## src/rtl/hdcpu_pkg.sv

```systemverilog
// Shared types and defaults for the HD-CPU vectored interrupt controller.
// Return-stack frames are sized for the widest supported PC; narrower PCs zero-extend.
package hdcpu_pkg;

  localparam int DEF_NCH        = 4;
  localparam int DEF_PCW        = 8;
  localparam int DEF_DEPTH      = 2;
  localparam int DEF_VEC_BASE   = 'hE0;
  localparam int DEF_VEC_STRIDE = 4;
  localparam int PCW_MAX        = 16;

  typedef enum logic [1:0] {
    IDLE = 2'd0,
    VEC  = 2'd1,
    RET  = 2'd2
  } intc_state_t;

  typedef struct packed {
    logic [PCW_MAX-1:0] pc;
    logic [2:0]         ch;
    logic               ie;
  } intc_frame_t;

  // Vector address for a channel before truncation to the PC width.
  function automatic logic [PCW_MAX-1:0] vec_addr(input int base, input int stride,
                                                  input logic [2:0] ch);
    return PCW_MAX'(base + stride * int'(ch));
  endfunction

endpackage

```

## src/rtl/hdcpu_intc_if.sv

```systemverilog
// Controller <-> interrupt controller signal bundle.
// The controller side is the master; the interrupt controller is the slave.
interface hdcpu_intc_if import hdcpu_pkg::*; #(
  parameter int NCH = DEF_NCH,
  parameter int PCW = DEF_PCW
);
  logic [NCH-1:0] IRQ;
  logic           MASK_WE;
  logic [NCH-1:0] MASK_D;
  logic           EI_SET;
  logic           EI_CLR;
  logic           INT_ACK;
  logic [PCW-1:0] PC_IN;
  logic           IRET;

  logic           INT_REQ;
  logic           VEC_VALID;
  logic [PCW-1:0] VECTOR;
  logic [2:0]     INT_CH;
  logic           RET_VALID;
  logic [PCW-1:0] RET_PC;
  logic           IE;
  logic [2:0]     ACTIVE;
  logic           ERR;

  modport master (
    output IRQ, MASK_WE, MASK_D, EI_SET, EI_CLR, INT_ACK, PC_IN, IRET,
    input  INT_REQ, VEC_VALID, VECTOR, INT_CH, RET_VALID, RET_PC, IE, ACTIVE, ERR
  );

  modport slave (
    input  IRQ, MASK_WE, MASK_D, EI_SET, EI_CLR, INT_ACK, PC_IN, IRET,
    output INT_REQ, VEC_VALID, VECTOR, INT_CH, RET_VALID, RET_PC, IE, ACTIVE, ERR
  );

endinterface

```

## src/rtl/hdcpu_intc_prio.sv

```systemverilog
// Lowest-index-wins priority encoder over up to 8 request lines; purely combinational.
module hdcpu_intc_prio #(
  parameter int N = 4
) (
  input  logic [N-1:0] req,
  output logic         found,
  output logic [2:0]   idx
);

  always_comb begin
    found = 1'b0;
    idx   = 3'd0;
    // Scan downwards so the lowest set index is the last one written.
    for (int i = N - 1; i >= 0; i--) begin
      if (req[i]) begin
        found = 1'b1;
        idx   = 3'(i);
      end
    end
  end

endmodule

```

## src/rtl/hdcpu_intc.sv

```systemverilog
// Vectored, nestable interrupt controller with a hardware return stack of {PC, channel, IE}.
// All state advances on the falling edge of T3; CLR clears everything asynchronously.
module hdcpu_intc import hdcpu_pkg::*; #(
  parameter int             NCH        = DEF_NCH,
  parameter int             PCW        = DEF_PCW,
  parameter int             DEPTH      = DEF_DEPTH,
  parameter logic [PCW-1:0] VEC_BASE   = PCW'(DEF_VEC_BASE),
  parameter int             VEC_STRIDE = DEF_VEC_STRIDE
) (
  input  logic       T3,
  input  logic       CLR,
  hdcpu_intc_if.slave bus
);

  logic [NCH-1:0] irq_q, pend_q, mask_q, pend_d;
  logic           ie_q, ie_d, err_q;
  intc_state_t    state_q;
  intc_frame_t    stack_q [DEPTH];
  logic [2:0]     active_q;
  logic [PCW-1:0] vector_q, ret_pc_q;
  logic [2:0]     int_ch_q;
  logic           vec_valid_q, ret_valid_q;

  logic           cand_found;
  logic [2:0]     cand_idx;
  intc_frame_t    top_frame;
  logic [3:0]     cur_ch;
  logic           idle, int_req, ack_ok, iret_ok, proto_err;

  hdcpu_intc_prio #(.N(NCH)) u_prio (
    .req   (pend_q & mask_q),
    .found (cand_found),
    .idx   (cand_idx)
  );

  always_comb begin
    top_frame = '0;
    for (int i = 0; i < DEPTH; i++) begin
      if (active_q == 3'(i + 1)) top_frame = stack_q[i];
    end
  end

  // With nothing in service every channel outranks the virtual channel NCH.
  assign cur_ch  = (active_q == 3'd0) ? 4'(NCH) : {1'b0, top_frame.ch};
  assign idle    = (state_q == IDLE);
  assign int_req = idle & ie_q & cand_found & ({1'b0, cand_idx} < cur_ch)
                 & (active_q < 3'(DEPTH));

  assign ack_ok    = idle & bus.INT_ACK & ~bus.IRET & int_req;
  assign iret_ok   = idle & bus.IRET & (active_q != 3'd0);
  assign proto_err = (~idle & (bus.INT_ACK | bus.IRET))
                   | (bus.INT_ACK & ~int_req)
                   | (bus.IRET & (active_q == 3'd0))
                   | (bus.INT_ACK & bus.IRET);

  // A fresh IRQ edge re-arms a channel even in the cycle it is acknowledged.
  always_comb begin
    pend_d = pend_q;
    if (ack_ok) pend_d = pend_d & ~(NCH'(1) << cand_idx);
    pend_d = pend_d | (bus.IRQ & ~irq_q);
  end

  always_comb begin
    ie_d = ie_q;
    if (ack_ok)          ie_d = 1'b0;
    else if (iret_ok)    ie_d = top_frame.ie;
    else if (bus.EI_CLR) ie_d = 1'b0;
    else if (bus.EI_SET) ie_d = 1'b1;
  end

  always_ff @(negedge T3 or negedge CLR) begin
    if (!CLR) begin
      irq_q       <= '0;
      pend_q      <= '0;
      mask_q      <= '1;
      ie_q        <= 1'b1;
      err_q       <= 1'b0;
      state_q     <= IDLE;
      active_q    <= 3'd0;
      vector_q    <= '0;
      int_ch_q    <= 3'd0;
      ret_pc_q    <= '0;
      vec_valid_q <= 1'b0;
      ret_valid_q <= 1'b0;
      for (int i = 0; i < DEPTH; i++) stack_q[i] <= '0;
    end else begin
      irq_q       <= bus.IRQ;
      pend_q      <= pend_d;
      ie_q        <= ie_d;
      err_q       <= err_q | proto_err;
      vec_valid_q <= 1'b0;
      ret_valid_q <= 1'b0;
      if (bus.MASK_WE) mask_q <= bus.MASK_D;
      case (state_q)
        IDLE: begin
          if (iret_ok) begin
            active_q    <= active_q - 3'd1;
            ret_pc_q    <= PCW'(top_frame.pc);
            ret_valid_q <= 1'b1;
            state_q     <= RET;
          end else if (ack_ok) begin
            for (int i = 0; i < DEPTH; i++) begin
              if (active_q == 3'(i))
                stack_q[i] <= '{pc: PCW_MAX'(bus.PC_IN), ch: cand_idx, ie: ie_q};
            end
            active_q    <= active_q + 3'd1;
            vector_q    <= PCW'(vec_addr(int'(VEC_BASE), VEC_STRIDE, cand_idx));
            int_ch_q    <= cand_idx;
            vec_valid_q <= 1'b1;
            state_q     <= VEC;
          end
        end
        default: state_q <= IDLE;
      endcase
    end
  end

  assign bus.INT_REQ   = int_req;
  assign bus.VEC_VALID = vec_valid_q;
  assign bus.VECTOR    = vector_q;
  assign bus.INT_CH    = int_ch_q;
  assign bus.RET_VALID = ret_valid_q;
  assign bus.RET_PC    = ret_pc_q;
  assign bus.IE        = ie_q;
  assign bus.ACTIVE    = active_q;
  assign bus.ERR       = err_q;

endmodule

```

## src/flat_wrapper.sv

```systemverilog
// flat-port wrapper written by rule: the top's interface ports become plain ports
module hdcpu_intc_flat import hdcpu_pkg::*;
#(
  parameter int             NCH        = DEF_NCH,
  parameter int             PCW        = DEF_PCW,
  parameter int             DEPTH      = DEF_DEPTH,
  parameter logic [PCW-1:0] VEC_BASE   = PCW'(DEF_VEC_BASE),
  parameter int             VEC_STRIDE = DEF_VEC_STRIDE
)
  (T3, CLR, bus_IRQ, bus_MASK_WE, bus_MASK_D, bus_EI_SET, bus_EI_CLR, bus_INT_ACK, bus_PC_IN, bus_IRET, bus_INT_REQ, bus_VEC_VALID, bus_VECTOR, bus_INT_CH, bus_RET_VALID, bus_RET_PC, bus_IE, bus_ACTIVE, bus_ERR);
  hdcpu_intc_if #(.NCH(NCH), .PCW(PCW)) bus_i ();
  input  logic T3;
  input  logic CLR;
  input wire logic [$bits(bus_i.IRQ)-1:0] bus_IRQ;
  input wire logic [$bits(bus_i.MASK_WE)-1:0] bus_MASK_WE;
  input wire logic [$bits(bus_i.MASK_D)-1:0] bus_MASK_D;
  input wire logic [$bits(bus_i.EI_SET)-1:0] bus_EI_SET;
  input wire logic [$bits(bus_i.EI_CLR)-1:0] bus_EI_CLR;
  input wire logic [$bits(bus_i.INT_ACK)-1:0] bus_INT_ACK;
  input wire logic [$bits(bus_i.PC_IN)-1:0] bus_PC_IN;
  input wire logic [$bits(bus_i.IRET)-1:0] bus_IRET;
  output wire logic [$bits(bus_i.INT_REQ)-1:0] bus_INT_REQ;
  output wire logic [$bits(bus_i.VEC_VALID)-1:0] bus_VEC_VALID;
  output wire logic [$bits(bus_i.VECTOR)-1:0] bus_VECTOR;
  output wire logic [$bits(bus_i.INT_CH)-1:0] bus_INT_CH;
  output wire logic [$bits(bus_i.RET_VALID)-1:0] bus_RET_VALID;
  output wire logic [$bits(bus_i.RET_PC)-1:0] bus_RET_PC;
  output wire logic [$bits(bus_i.IE)-1:0] bus_IE;
  output wire logic [$bits(bus_i.ACTIVE)-1:0] bus_ACTIVE;
  output wire logic [$bits(bus_i.ERR)-1:0] bus_ERR;
  assign bus_i.IRQ = bus_IRQ;
  assign bus_i.MASK_WE = bus_MASK_WE;
  assign bus_i.MASK_D = bus_MASK_D;
  assign bus_i.EI_SET = bus_EI_SET;
  assign bus_i.EI_CLR = bus_EI_CLR;
  assign bus_i.INT_ACK = bus_INT_ACK;
  assign bus_i.PC_IN = bus_PC_IN;
  assign bus_i.IRET = bus_IRET;
  assign bus_INT_REQ = bus_i.INT_REQ;
  assign bus_VEC_VALID = bus_i.VEC_VALID;
  assign bus_VECTOR = bus_i.VECTOR;
  assign bus_INT_CH = bus_i.INT_CH;
  assign bus_RET_VALID = bus_i.RET_VALID;
  assign bus_RET_PC = bus_i.RET_PC;
  assign bus_IE = bus_i.IE;
  assign bus_ACTIVE = bus_i.ACTIVE;
  assign bus_ERR = bus_i.ERR;
  hdcpu_intc #(.NCH(NCH), .PCW(PCW), .DEPTH(DEPTH), .VEC_BASE(VEC_BASE), .VEC_STRIDE(VEC_STRIDE)) u_core (.T3(T3), .CLR(CLR), .bus(bus_i));
endmodule
```

## config.mk

```make
export PLATFORM = ihp-sg13g2
export DESIGN_NAME = hdcpu_intc_flat
export DESIGN_NICKNAME = d
export VERILOG_FILES = /design/src/rtl/hdcpu_pkg.sv /design/src/rtl/hdcpu_intc_if.sv /design/src/rtl/hdcpu_intc_prio.sv /design/src/rtl/hdcpu_intc.sv /design/src/flat_wrapper.sv
export SDC_FILE = /design/constraint.sdc
export NUM_CORES = 1
export LEC_CHECK = 0
export ABC_AREA = 1
export BUFFER_PORTS_ARGS = -buffer_cell sg13g2_buf_2
export CORE_AREA = 20 20 128 104
export CTS_CLUSTER_SIZE = 5
export DETAILED_ROUTE_END_ITERATION = 12
export DIE_AREA = 0 0 148 124
export GPL_TIMING_DRIVEN = 0
export PLACE_DENSITY_LB_ADDON = 0.15
export SYNTH_ARGS = -nofsm -noshare
export SYNTH_HDL_FRONTEND = slang
export SYNTH_SLANG_ARGS = --single-unit
```

## constraint.sdc

```tcl
create_clock -name T3 -period 1.68 [get_ports T3]
set_input_delay 0.336 -clock T3 [delete_from_list [all_inputs] [get_ports T3]]
set_output_delay 0.336 -clock T3 [all_outputs]
set_load 0.05 [all_outputs]
```

* After elaboration in Yosys (flattened, before gate mapping)
Cells that the tools add are included.
Widths: inputs -> output; s select.
** Cells by class
- Reductions and logical operators :: 10
- Shift operators :: 1
- Bitwise operators :: 28
- Equal/unequal tests :: 3
- Add/sub/neg operators :: 3
- $lt $le $gt $ge :: 2
- Multiplexer cells :: 26
** Operator list (count)
- $mux 12 :: 2
- $mux 3 :: 6
- $and 1x1->1 :: 13
- $mux 1 :: 13
- $and 4x4->4 :: 3
- $add 8x5->8 const A :: 1
- $mux 2 :: 4
- $not 4->4 :: 2
- $reduce_and 4->1 :: 2
- $or 1x1->1 :: 5
- $lt 3x4->1 :: 1
- $mux 4 :: 1
- $not 1->1 :: 4
- $or 4x4->4 :: 1
- $reduce_and 2->1 :: 2
- $reduce_bool 4->1 :: 1
- $shl 1x3->4 const A :: 1
- $add 3x1->3 const B :: 1
- $eq 3x1->1 const B :: 1
- $eq 3x2->1 const B :: 1
- $logic_not 3->1 :: 1
- $lt 3x2->1 const B :: 1
- $ne 3x3->1 const B :: 1
- $reduce_and 3->1 :: 1
- other kinds (4) :: 4
** Storage, ports and cells
- Register bits after elaboration :: 64
- Bits of input ports :: 23
- Output and inout bits :: 27
- Logic and storage cells :: 91

* Longest topological paths before layout
Gate-level depths: netlist of run 1.
- Word-level depth :: 14
- Gate-level depth with buffers :: 13
- Gate-level depth less buffers :: 12

* Hierarchy
From an unflattened synthesis of run 1, not the netlist that was laid out.
** Unflattened totals
- Cells, all modules :: 289
- Area total of the unflattened synthesis :: 4813.3 um2
** By module, submodules not included
- hdcpu_intc :: sequential area each 2792.4 um2, cells an instance 280, area an instance 4738.9 um2, instances 1
- hdcpu_intc_prio :: sequential area each 0.0 um2, cells an instance 9, area an instance 74.4 um2, instances 1

==> impl_metrics.ini, run 1 <==
[status]
status = complete, but fails checks
violations = setup timing

[global_route]
first_global_vias = 2780
grt_pass1_wl_um = 18600
grt_overflow = 0
grt_usage_pct = 8.99
antenna_found_initial = 0
grt_start_max_net_pins = 9

[floorplan]
coreArea_um2 = 8530
io-pin-count = 50
die_w_um = 148
num_rows = 21
tapCellCount = 0
dieArea_um2 = 18400
dieHeight_um = 124
start_util_pct = 54.8

[synthesis]
ys_top_cells_by_area = dfrbpq_1, nand2_1, nand3_1
synth-seq-cells = 54
synth.avg_cell_area_um2 = 16.0
yosysSeqAreaShare_pct = 56.5
synth.most_common_cell = nand2_1
synth_area_leader_cell = dfrbpq_1
yosysUniqueCellTypes = 21
synth_area_um2 = 4680
synth_top_area_share_pct = 56.5
yosys_warnings = 1
synthCells = 293
yosys-top-cells-count = nand2_1, dfrbpq_1, nor2_1
ys.flop_type = dfrbpq_1

[finish]
layout.nets = 523
fill_cells = 204
final_area_um2 = 7700
diodes = 0
synthToLayoutAreaGrowth_pct = 64.4
drive_above_1_share_pct = 41.2

[sta]
maxSlewViolCount = 0
final-setup-viol-count = 62
finalHoldViolCount = 0
max-slew-margin-rel_pct = 91.1
tns_ns = -6.56
whs_ns = 0.286
rsz0062_at_grt = true
tightestPinTransition_ns = 0.224
finClkSkew_ns = 0.0303
fin_ws_ns = -0.819
drv_fanout = 0

[pwr]
peakVddDrop_mv = 12.1
leakagePower_nw = 156
p_per_area_nw_per_um2 = 781

[place]
dpl.hpwl_um = 6710
dpl_cell_area_um2 = 5400
gp_congestion = 0.516
port_buffers = 45

[clock_network]
clk_pin_slew_ns = 0.06
cts_sinks = 54
cts_root_buf = buf_4
cts_buffers = 9
cts_max_level = 3
clk_latency_ns = 0.26
clk_path_buf_depth = 2
cts_tree = done

[route]
wl_per_cell_um = 30.2
routed_wl_um = 15100
vias = 3062
drt_iter0_markers = 275
drc_errors = 0
vias_per_cell = 6.12
first_pass_iters = 4
ant_nets = 0

[critical_path]
end_kind = primary output
critPathArrivalTime_ns = 2.16
crit_required_ns = 1.34
cp-start-kind = register
crit_fanout = 5
crit_type = reg2out
reg2reg_depth = 30

[worst_hold_path]
hold_path_depth = 2
min_path_type = reg2reg

[flow_run]
drv_cap = 0
## flip-flops by register name, summed over array words and instances, names as in the netlist
name	count
u_core.bus.IE	1
u_core.bus.VECTOR	3
u_core.bus.RET_PC	8
u_core.bus.ACTIVE	3
u_core.irq_q	4
u_core.stack_q	22
u_core.bus.RET_VALID	1
u_core.pend_q	4
u_core.state_q	2
u_core.bus.VEC_VALID	1
u_core.bus.ERR	1
u_core.mask_q	4
## through the flow
stage | power (W) | setup WS [ns] | utilization (%) | std cells
2_1_floorplan | 0.00357 | -0.330 | - | 296
3_3_place_gp | 0.00393 | -0.520 | 61.3 | 341
4_1_cts | 0.00542 | -0.679 | 84.6 | 483
6_report | 0.00601 | -0.819 | 90.2 | 500
3_5_place_dp | 0.00400 | -0.778 | 63.2 | 364
5_1_grt | 0.00622 | -0.906 | 90.2 | 500
## cells in the final DEF (no fill, tap or decap), drive strengths merged
cell type  count
a21oi         15
a22oi          9
buf          168
dfrbpq        54
inv           76
nand2         88
nand2b        10
nand3         27
nor2          31
nor2b          5
nor3           6
o21ai          5
tielo          4
xnor2          1
xor2           1
## cells by family after synthesis
group                  count (synthesis)  synth area share, %
AND/OR/NAND/NOR                      167                 29.5
flip-flops                            54                 56.5
buffers and inverters                 40                 7.21
AO/OA/AOI/OAI                         29                 5.96
XOR/XNOR                               2                0.620
other                                  1                0.155
## cell type report
class / instances / area, um^2 / area share (%)
clock buffers: 9 / 131 / 1.70
flip-flops and latches: 54 / 2680 / 34.8
repair buffers: 140 / 2060 / 26.8
clock inverters: 56 / 305 / 3.96
inverters: 20 / 147 / 1.91
multi-input cells: 198 / 1940 / 25.2
tie cells: 4 / 29.0 / 0.377
plain buffers: 19 / 406 / 5.28
## path summary, 6_finish.rpt
path                                                   from  slack, ns                                to
setup / recovery           u_core.bus.ACTIVE[1]$_DFFE_NN0P_      -0.82                       bus_INT_REQ
hold / removal                   u_core.pend_q[2]$_DFF_NN0_       0.29        u_core.pend_q[2]$_DFF_NN0_
setup reg to reg           u_core.bus.ACTIVE[1]$_DFFE_NN0P_      -0.80          u_core.bus.ERR$_DFF_NN0_
hold reg to reg                  u_core.pend_q[2]$_DFF_NN0_       0.29        u_core.pend_q[2]$_DFF_NN0_
max in group asynchronous                               CLR       0.03  u_core.bus.RET_PC[2]$_DFFE_NN0P_
min in group asynchronous                               CLR       1.38        u_core.pend_q[3]$_DFF_NN0_
## metal layers
metal | wire, um | global-route usage [%] | up-vias
Metal5 | 79 | 0 | -
Metal4 | 1890 | 0.450 | 7
Metal3 | 5930 | 13.4 | 268
Metal2 | 7180 | 23.3 | 1410
Metal1 | - | - | 1377
## what timing repair did
action	CTS	global route
hold buffers	0	0
gates resized for setup	133	68
endpoints found under the setup margin	96	66
setup buffers	55	21
pin swaps	18	17
## power by group
part / switching [W] / internal (W)
sequential: 0.000234 / 0.00230
combinational: 0.00131 / 0.00132
clock: 0.000538 / 0.000303
## critical path, stage by stage (launching register included)
cell and delay (ns):
dfrbpq_2 0.23, nor2_2 0.16, nand3_1 0.15, nand2_2 0.09
nand2_2 0.05, nand2_2 0.05, inv_2 0.04, nand2_2 0.04
nand2_2 0.04, buf_2 0.09, inv_4 0.03, buf_8 0.08
Note: power is estimated with default switching activity, not from simulation.
==> run 2, diff against run 1 <==
--- a/config.mk
+++ b/config.mk
@@ -13,6 +13,7 @@
 export DIE_AREA = 0 0 148 124
 export GPL_TIMING_DRIVEN = 0
 export PLACE_DENSITY_LB_ADDON = 0.15
+export RECOVER_POWER = 100
 export SYNTH_ARGS = -nofsm -noshare
 export SYNTH_HDL_FRONTEND = slang
 export SYNTH_SLANG_ARGS = --single-unit
==> impl_metrics.ini, run 2 (synthesis gave the netlist of run 1 again) <==
[sta]
max-slew-margin-rel_pct = 91.0
final-setup-viol-count = 62
drv_fanout = 0
maxSlewViolCount = 0
finalHoldViolCount = 0
finClkSkew_ns = 0.0366
tightestPinTransition_ns = 0.225
fin_ws_ns = -0.815
rsz0062_at_grt = true

[finish]
final_common_cell = buf_1
diodes = 0
largest_register_ffs = 22
synthToLayoutAreaGrowth_pct = 64.3
final_cell_mix = buf_1, inv_1, nand2_2
final_util_pct = 90.1
multi_input_area_um2 = 1940
fill_cells = 202
top_register = u_core.stack_q
layout.nets = 523
drive_above_1_share_pct = 40.4
regArea_um2 = 2680

[critical_path]
worst_path_most_repeated_cell = nand2_2
critPathArrivalTime_ns = 2.16
crit_required_ns = 1.34
crit_type = reg2out
crit_family = simple AND/OR/NAND/NOR gates
end_kind = primary output
critPathSlowestCell = dfrbpq_2
path_cells = nor2_2 > nand3_1 > nand2_2 > nand2_2 > nand2_2 > inv_2 > nand2_2 > nand2_2 > buf_2 > inv_4 > buf_8
critPathBufInv = 4
max_stage_delay_ns = 0.23
crit_fanout = 5
cp-start-kind = register

[global_route]
antenna_found_initial = 0
grt_usage_pct = 8.99
first_global_vias = 2780
grt_pass1_wl_um = 18600
grt_start_max_net_pins = 9
grt_overflow = 0

[clock_network]
cts_buffers = 9
clk_path_buf_depth = 2
cts_tree = done
clk_latency_ns = 0.26
cts-hold-fix-buffers = 0
cts_sinks = 54
cts_max_level = 3
clk_pin_slew_ns = 0.06
cts_root_buf = buf_4

[pwr]
internal_power_w = 0.00392
p_per_area_nw_per_um2 = 781
peakVddDrop_mv = 12.2
leakagePower_nw = 156
sw_frac_of_total_pct = 34.6
power.switching_w = 0.00208
power_frac_seq_pct = 42.2
total_power_w = 0.00600
pwr-share-comb_pct = 43.8
power_frac_clock_pct = 14.0

[place]
port_buffers = 45
dpl.hpwl_um = 6710
gp_congestion = 0.516
pre_cts_ws_ns = -0.778

[status]
violations = setup timing
status = complete, but fails checks

[floorplan]
dieArea_um2 = 18400
start_util_pct = 54.8
dieHeight_um = 124
io-pin-count = 50
num_rows = 21
die_w_um = 148
tapCellCount = 0
coreArea_um2 = 8530

[route]
routed_wl_um = 15000
drc_errors = 0
ant_nets = 0
drt_iter0_markers = 274
vias_per_cell = 6.04
first_pass_iters = 4
wl_per_cell_um = 30.1
vias = 3020

[worst_hold_path]
min_path_type = reg2reg

[flow_run]
drv_cap = 0
==> run 2: changes by cell type in the layout (fill, tap and decap cells not counted) <==
cell | before | now
buf_2 | 34 | 30
buf_1 | 71 | 75
==> run 2: power by group through the flow <==
stage | clock (W) | combinational, W | sequential (W)
global route | 0.000921 | 0.00275 | 0.00255
global placement | 0.000140 | 0.00135 | 0.00244
CTS | 0.000747 | 0.00219 | 0.00248
finish | 0.000842 | 0.00263 | 0.00253
detailed placement | 0.000140 | 0.00141 | 0.00245
floorplan | 0.000140 | 0.000742 | 0.00269
==> run 2: routing by layer <==
metal   up-vias  share of wire (%)  GRT usage, %  routed length [um]
Metal1     1379                  -             -                   -
Metal2     1375                 46          23.3                6970
Metal3      255                 39          13.4                5930
Metal4       11                 14         0.450                2070
Metal5        -               0.42             0                  63
==> run 2: path summary, 6_finish.rpt <==
| check | from | end | slack [ns] | depth (start not counted) |
|---|---|---|---|---|
| worst max register to register | u_core.bus.ACTIVE[1]$_DFFE_NN0P_ | u_core.bus.ERR$_DFF_NN0_ | -0.79 | 30 |
| worst max-delay path | u_core.bus.ACTIVE[1]$_DFFE_NN0P_ | bus_INT_REQ | -0.82 | 11 |
| worst min-delay path | u_core.stack_q[5]$_DFFE_NN0P_ | u_core.stack_q[5]$_DFFE_NN0P_ | 0.29 | 2 |
| worst min register to register | u_core.stack_q[5]$_DFFE_NN0P_ | u_core.stack_q[5]$_DFFE_NN0P_ | 0.29 | 2 |
| max in group asynchronous | CLR | u_core.bus.RET_PC[2]$_DFFE_NN0P_ | 0.01 | 4 |
| min in group asynchronous | CLR | u_core.pend_q[3]$_DFF_NN0_ | 1.38 | 3 |
==> run 2: layout make-up <==
type | count | share of cell area (%)
clock buffers | 9 | 1.70
flip-flops and latches | 54 | 34.8
repair buffers | 140 | 26.8
multi-input cells | 198 | 25.2
inverters | 20 | 1.91
clock inverters | 56 | 3.96
plain buffers | 19 | 5.29
tie cells | 4 | 0.378
==> run 2: stage by stage <==
stage | instances | cell area, um^2 | setup TNS [ns] | hold WS [ns]
after global routing | 500 | 7690 | -9.21 | 0.298
after detailed placement | 364 | 5400 | -34.45 | 0.276
after floorplan | 296 | 4820 | -7.30 | 0.263
final | 500 | 7690 | -6.49 | 0.286
after CTS | 483 | 7220 | -3.91 | 0.285
after global placement | 341 | 5230 | -39.30 | 0.273
==> run 2: worst reg2reg max path, delay by kind of cell, from the launching register on <==
family | cells | stage delay, ns
AO/OA/AOI/OAI | 1 | 0.06
AND/OR/NAND/NOR | 8 | 0.64
flip-flops | 1 | 0.23
buffers and inverters | 21 | 1.40
==> run 2: repair_timing <==
item	CTS	global route
hold endpoints to repair	0	0
setup buffers	55	21
gates resized for setup	133	68
endpoints found under the setup margin	96	66
pin swaps	18	17
==> run 3, diff against run 2 <==
--- a/config.mk
+++ b/config.mk
@@ -5,12 +5,11 @@
 export SDC_FILE = /design/constraint.sdc
 export NUM_CORES = 1
 export LEC_CHECK = 0
-export ABC_AREA = 1
 export BUFFER_PORTS_ARGS = -buffer_cell sg13g2_buf_2
-export CORE_AREA = 20 20 128 104
+export CORE_AREA = 20 20 124 101
 export CTS_CLUSTER_SIZE = 5
 export DETAILED_ROUTE_END_ITERATION = 12
-export DIE_AREA = 0 0 148 124
+export DIE_AREA = 0 0 144 121
 export GPL_TIMING_DRIVEN = 0
 export PLACE_DENSITY_LB_ADDON = 0.15
 export RECOVER_POWER = 100
==> impl_metrics.ini, run 3 <==
[status]
status = complete, but fails checks
violations = setup timing

[synthesis]
synth_area_um2 = 4220
synth-seq-cells = 54
synth_mux_area_share_pct = 10.1
ys.flop_type = dfrbpq_1
synth_area_leader_cell = dfrbpq_1
ys_top_cells_by_area = dfrbpq_1, mux2_1, o21ai_1
synth_compound_area_share_pct = 9.46
synthCells = 210
yosys-top-cells-count = dfrbpq_1, o21ai_1, mux2_1
synth.avg_cell_area_um2 = 20.1
synthSimpleGateAreaFrac_pct = 12.2
yosysSeqAreaShare_pct = 62.7
synth_xor_area_share_pct = 0.344
yosysUniqueCellTypes = 26
synth.most_common_cell = dfrbpq_1
synth_comb_area_leader = simple AND/OR/NAND/NOR gates
yosys_warnings = 1
synth_top_area_share_pct = 62.7

[pwr]
sw_frac_of_total_pct = 33.6
internal_power_w = 0.00385
leakagePower_nw = 141
power_frac_seq_pct = 43.3
pwr-share-comb_pct = 40.8
power.switching_w = 0.00195
power_frac_clock_pct = 15.9
p_per_area_nw_per_um2 = 827
peakVddDrop_mv = 8.44

[floorplan]
tapCellCount = 0
io-pin-count = 50
coreArea_um2 = 7840
die_w_um = 144
dieArea_um2 = 17400
start_util_pct = 53.8
num_rows = 20
dieHeight_um = 121

[place]
pre_cts_ws_ns = -0.798
dp_cells = 275
port_buffers = 45
gp_congestion = 0.537
dpl.hpwl_um = 5810

[sta]
rsz0062_at_grt = true
finalHoldViolCount = 0
final-setup-viol-count = 89
tightestPinTransition_ns = 0.618
fin_ws_ns = -1.06
finClkSkew_ns = 0.0446
maxSlewViolCount = 0
max-slew-margin-rel_pct = 75.3
drv_fanout = 0

[global_route]
grt_pass1_wl_um = 21000
antenna_found_initial = 0
grt_overflow = 0
first_global_vias = 2747
grt_start_max_net_pins = 9
grt_usage_pct = 11.2

[finish]
largest_register_ffs = 22
final_common_cell = buf_1
synthToLayoutAreaGrowth_pct = 66.4
drive_above_1_share_pct = 32.7
layout.nets = 448
final_cell_mix = buf_1, inv_1, dfrbpq_1
layoutNonFillerInstCount = 425
top_register = u_core.stack_q
diodes = 0
fill_cells = 187

[critical_path]
critPathArrivalTime_ns = 2.40
end_kind = primary output
crit_required_ns = 1.34
crit_type = reg2out
cp-start-kind = register
crit_fanout = 5

[flow_run]
drv_cap = 0

[route]
wl_per_cell_um = 35.9
vias = 2785
drc_errors = 0
ant_nets = 0
drt_iter0_markers = 380
vias_per_cell = 6.55
first_pass_iters = 5
routed_wl_um = 15300

[clock_network]
clk_pin_slew_ns = 0.04
cts_tree = done
cts_buffers = 9
cts_sinks = 54
clk_path_buf_depth = 2
clk_latency_ns = 0.27
cts_root_buf = buf_4
cts_max_level = 3

[worst_hold_path]
min_path_type = reg2reg
==> run 3: cell count changes after synthesis, sizes merged, moves of 10 or more <==
cell	previous run	this run
nand3	27	1
nor2	31	14
o21ai	5	20
a21oi	15	5
nand2	88	12
mux2	0	23
==> run 3: through the flow <==
stage / utilization [%] / setup TNS [ns] / total power, W / hold WS, ns / cell area, um^2
after CTS: 88.2 / -14.50 / 0.00532 / 0.255 / 6910
after global placement: 61.5 / -35.99 / 0.00377 / 0.247 / 4820
final: 89.5 / -13.91 / 0.00580 / 0.256 / 7010
after detailed placement: 63.0 / -37.48 / 0.00382 / 0.247 / 4940
after global routing: 89.5 / -15.06 / 0.00597 / 0.284 / 7010
after floorplan: - / -6.46 / 0.00346 / 0.244 / 4410
==> run 3: what timing repair did <==
item                                    4_1_cts  5_1_grt
setup buffers                                99       33
hold buffers                                  0        0
pin swaps                                    11       22
resized for setup                           117       45
endpoints found under the setup margin       94       66
==> run 3: worst max-delay path, cell delays in order, from the launching register on <==
cell      delay [ns]
dfrbpq_2        0.22
nor2b_2         0.16
a22oi_1         0.11
buf_1           0.10
a221oi_1        0.25
nor2_2          0.11
nor3_2          0.14
buf_2           0.12
buf_8           0.09
==> run 3: per-layer routing <==
metal   up-vias  global-route usage [%]  wire [um]
Metal1     1180                       -          -
Metal2     1324                    30.1       7020
Metal3      269                    15.1       5740
Metal4       12                    2.50       2430
Metal5        -                       0         56
==> run 3: cells by family (layout without fill, tap and decap cells) <==
| group | Yosys count | count (layout) |
|---|---|---|
| flip-flops | 54 | 54 |
| XOR/XNOR | 1 | 1 |
| AND/OR/NAND/NOR | 60 | 60 |
| other | 1 | 4 |
| buffers and inverters | 31 | 243 |
| multiplexers | 23 | 23 |
| AO/OA/AOI/OAI | 40 | 40 |
==> run 3: worst paths after layout <==
path                                               endpoint  cells after the start                             start  slack (ns)
max                                             bus_INT_REQ                      8  u_core.bus.ACTIVE[1]$_DFFE_NN0P_       -1.06
min                              u_core.pend_q[3]$_DFF_NN0_                      1         u_core.irq_q[3]$_DFF_NN0_        0.26
max reg2reg                        u_core.bus.ERR$_DFF_NN0_                     24  u_core.bus.ACTIVE[1]$_DFFE_NN0P_       -1.03
min reg2reg                      u_core.pend_q[3]$_DFF_NN0_                      1         u_core.irq_q[3]$_DFF_NN0_        0.26
max in group asynchronous  u_core.bus.RET_PC[0]$_DFFE_NN0P_                      5                               CLR       -0.19
min in group asynchronous  u_core.bus.RET_PC[4]$_DFFE_NN0P_                      3                               CLR        1.39
==> run 3: power by group through the flow <==
stage	logic, W	clock network (W)	registers (W)
after global routing	0.00244	0.000996	0.00253
final	0.00237	0.000923	0.00251
after floorplan	0.000697	0.000140	0.00262
after global placement	0.00120	0.000140	0.00243
after CTS	0.00211	0.000754	0.00246
after detailed placement	0.00124	0.000140	0.00244
==> run 3: cell type report <==
cell class | count | area, um^2 | share of cell area [%]
plain buffers | 14 | 245 | 3.49
clock buffers | 9 | 131 | 1.86
clock inverters | 56 | 305 | 4.35
inverters | 15 | 122 | 1.73
multi-input cells | 124 | 1440 | 20.5
flip-flops and latches | 54 | 2680 | 38.2
tie cells | 4 | 29.0 | 0.414
repair buffers | 149 | 2060 | 29.4
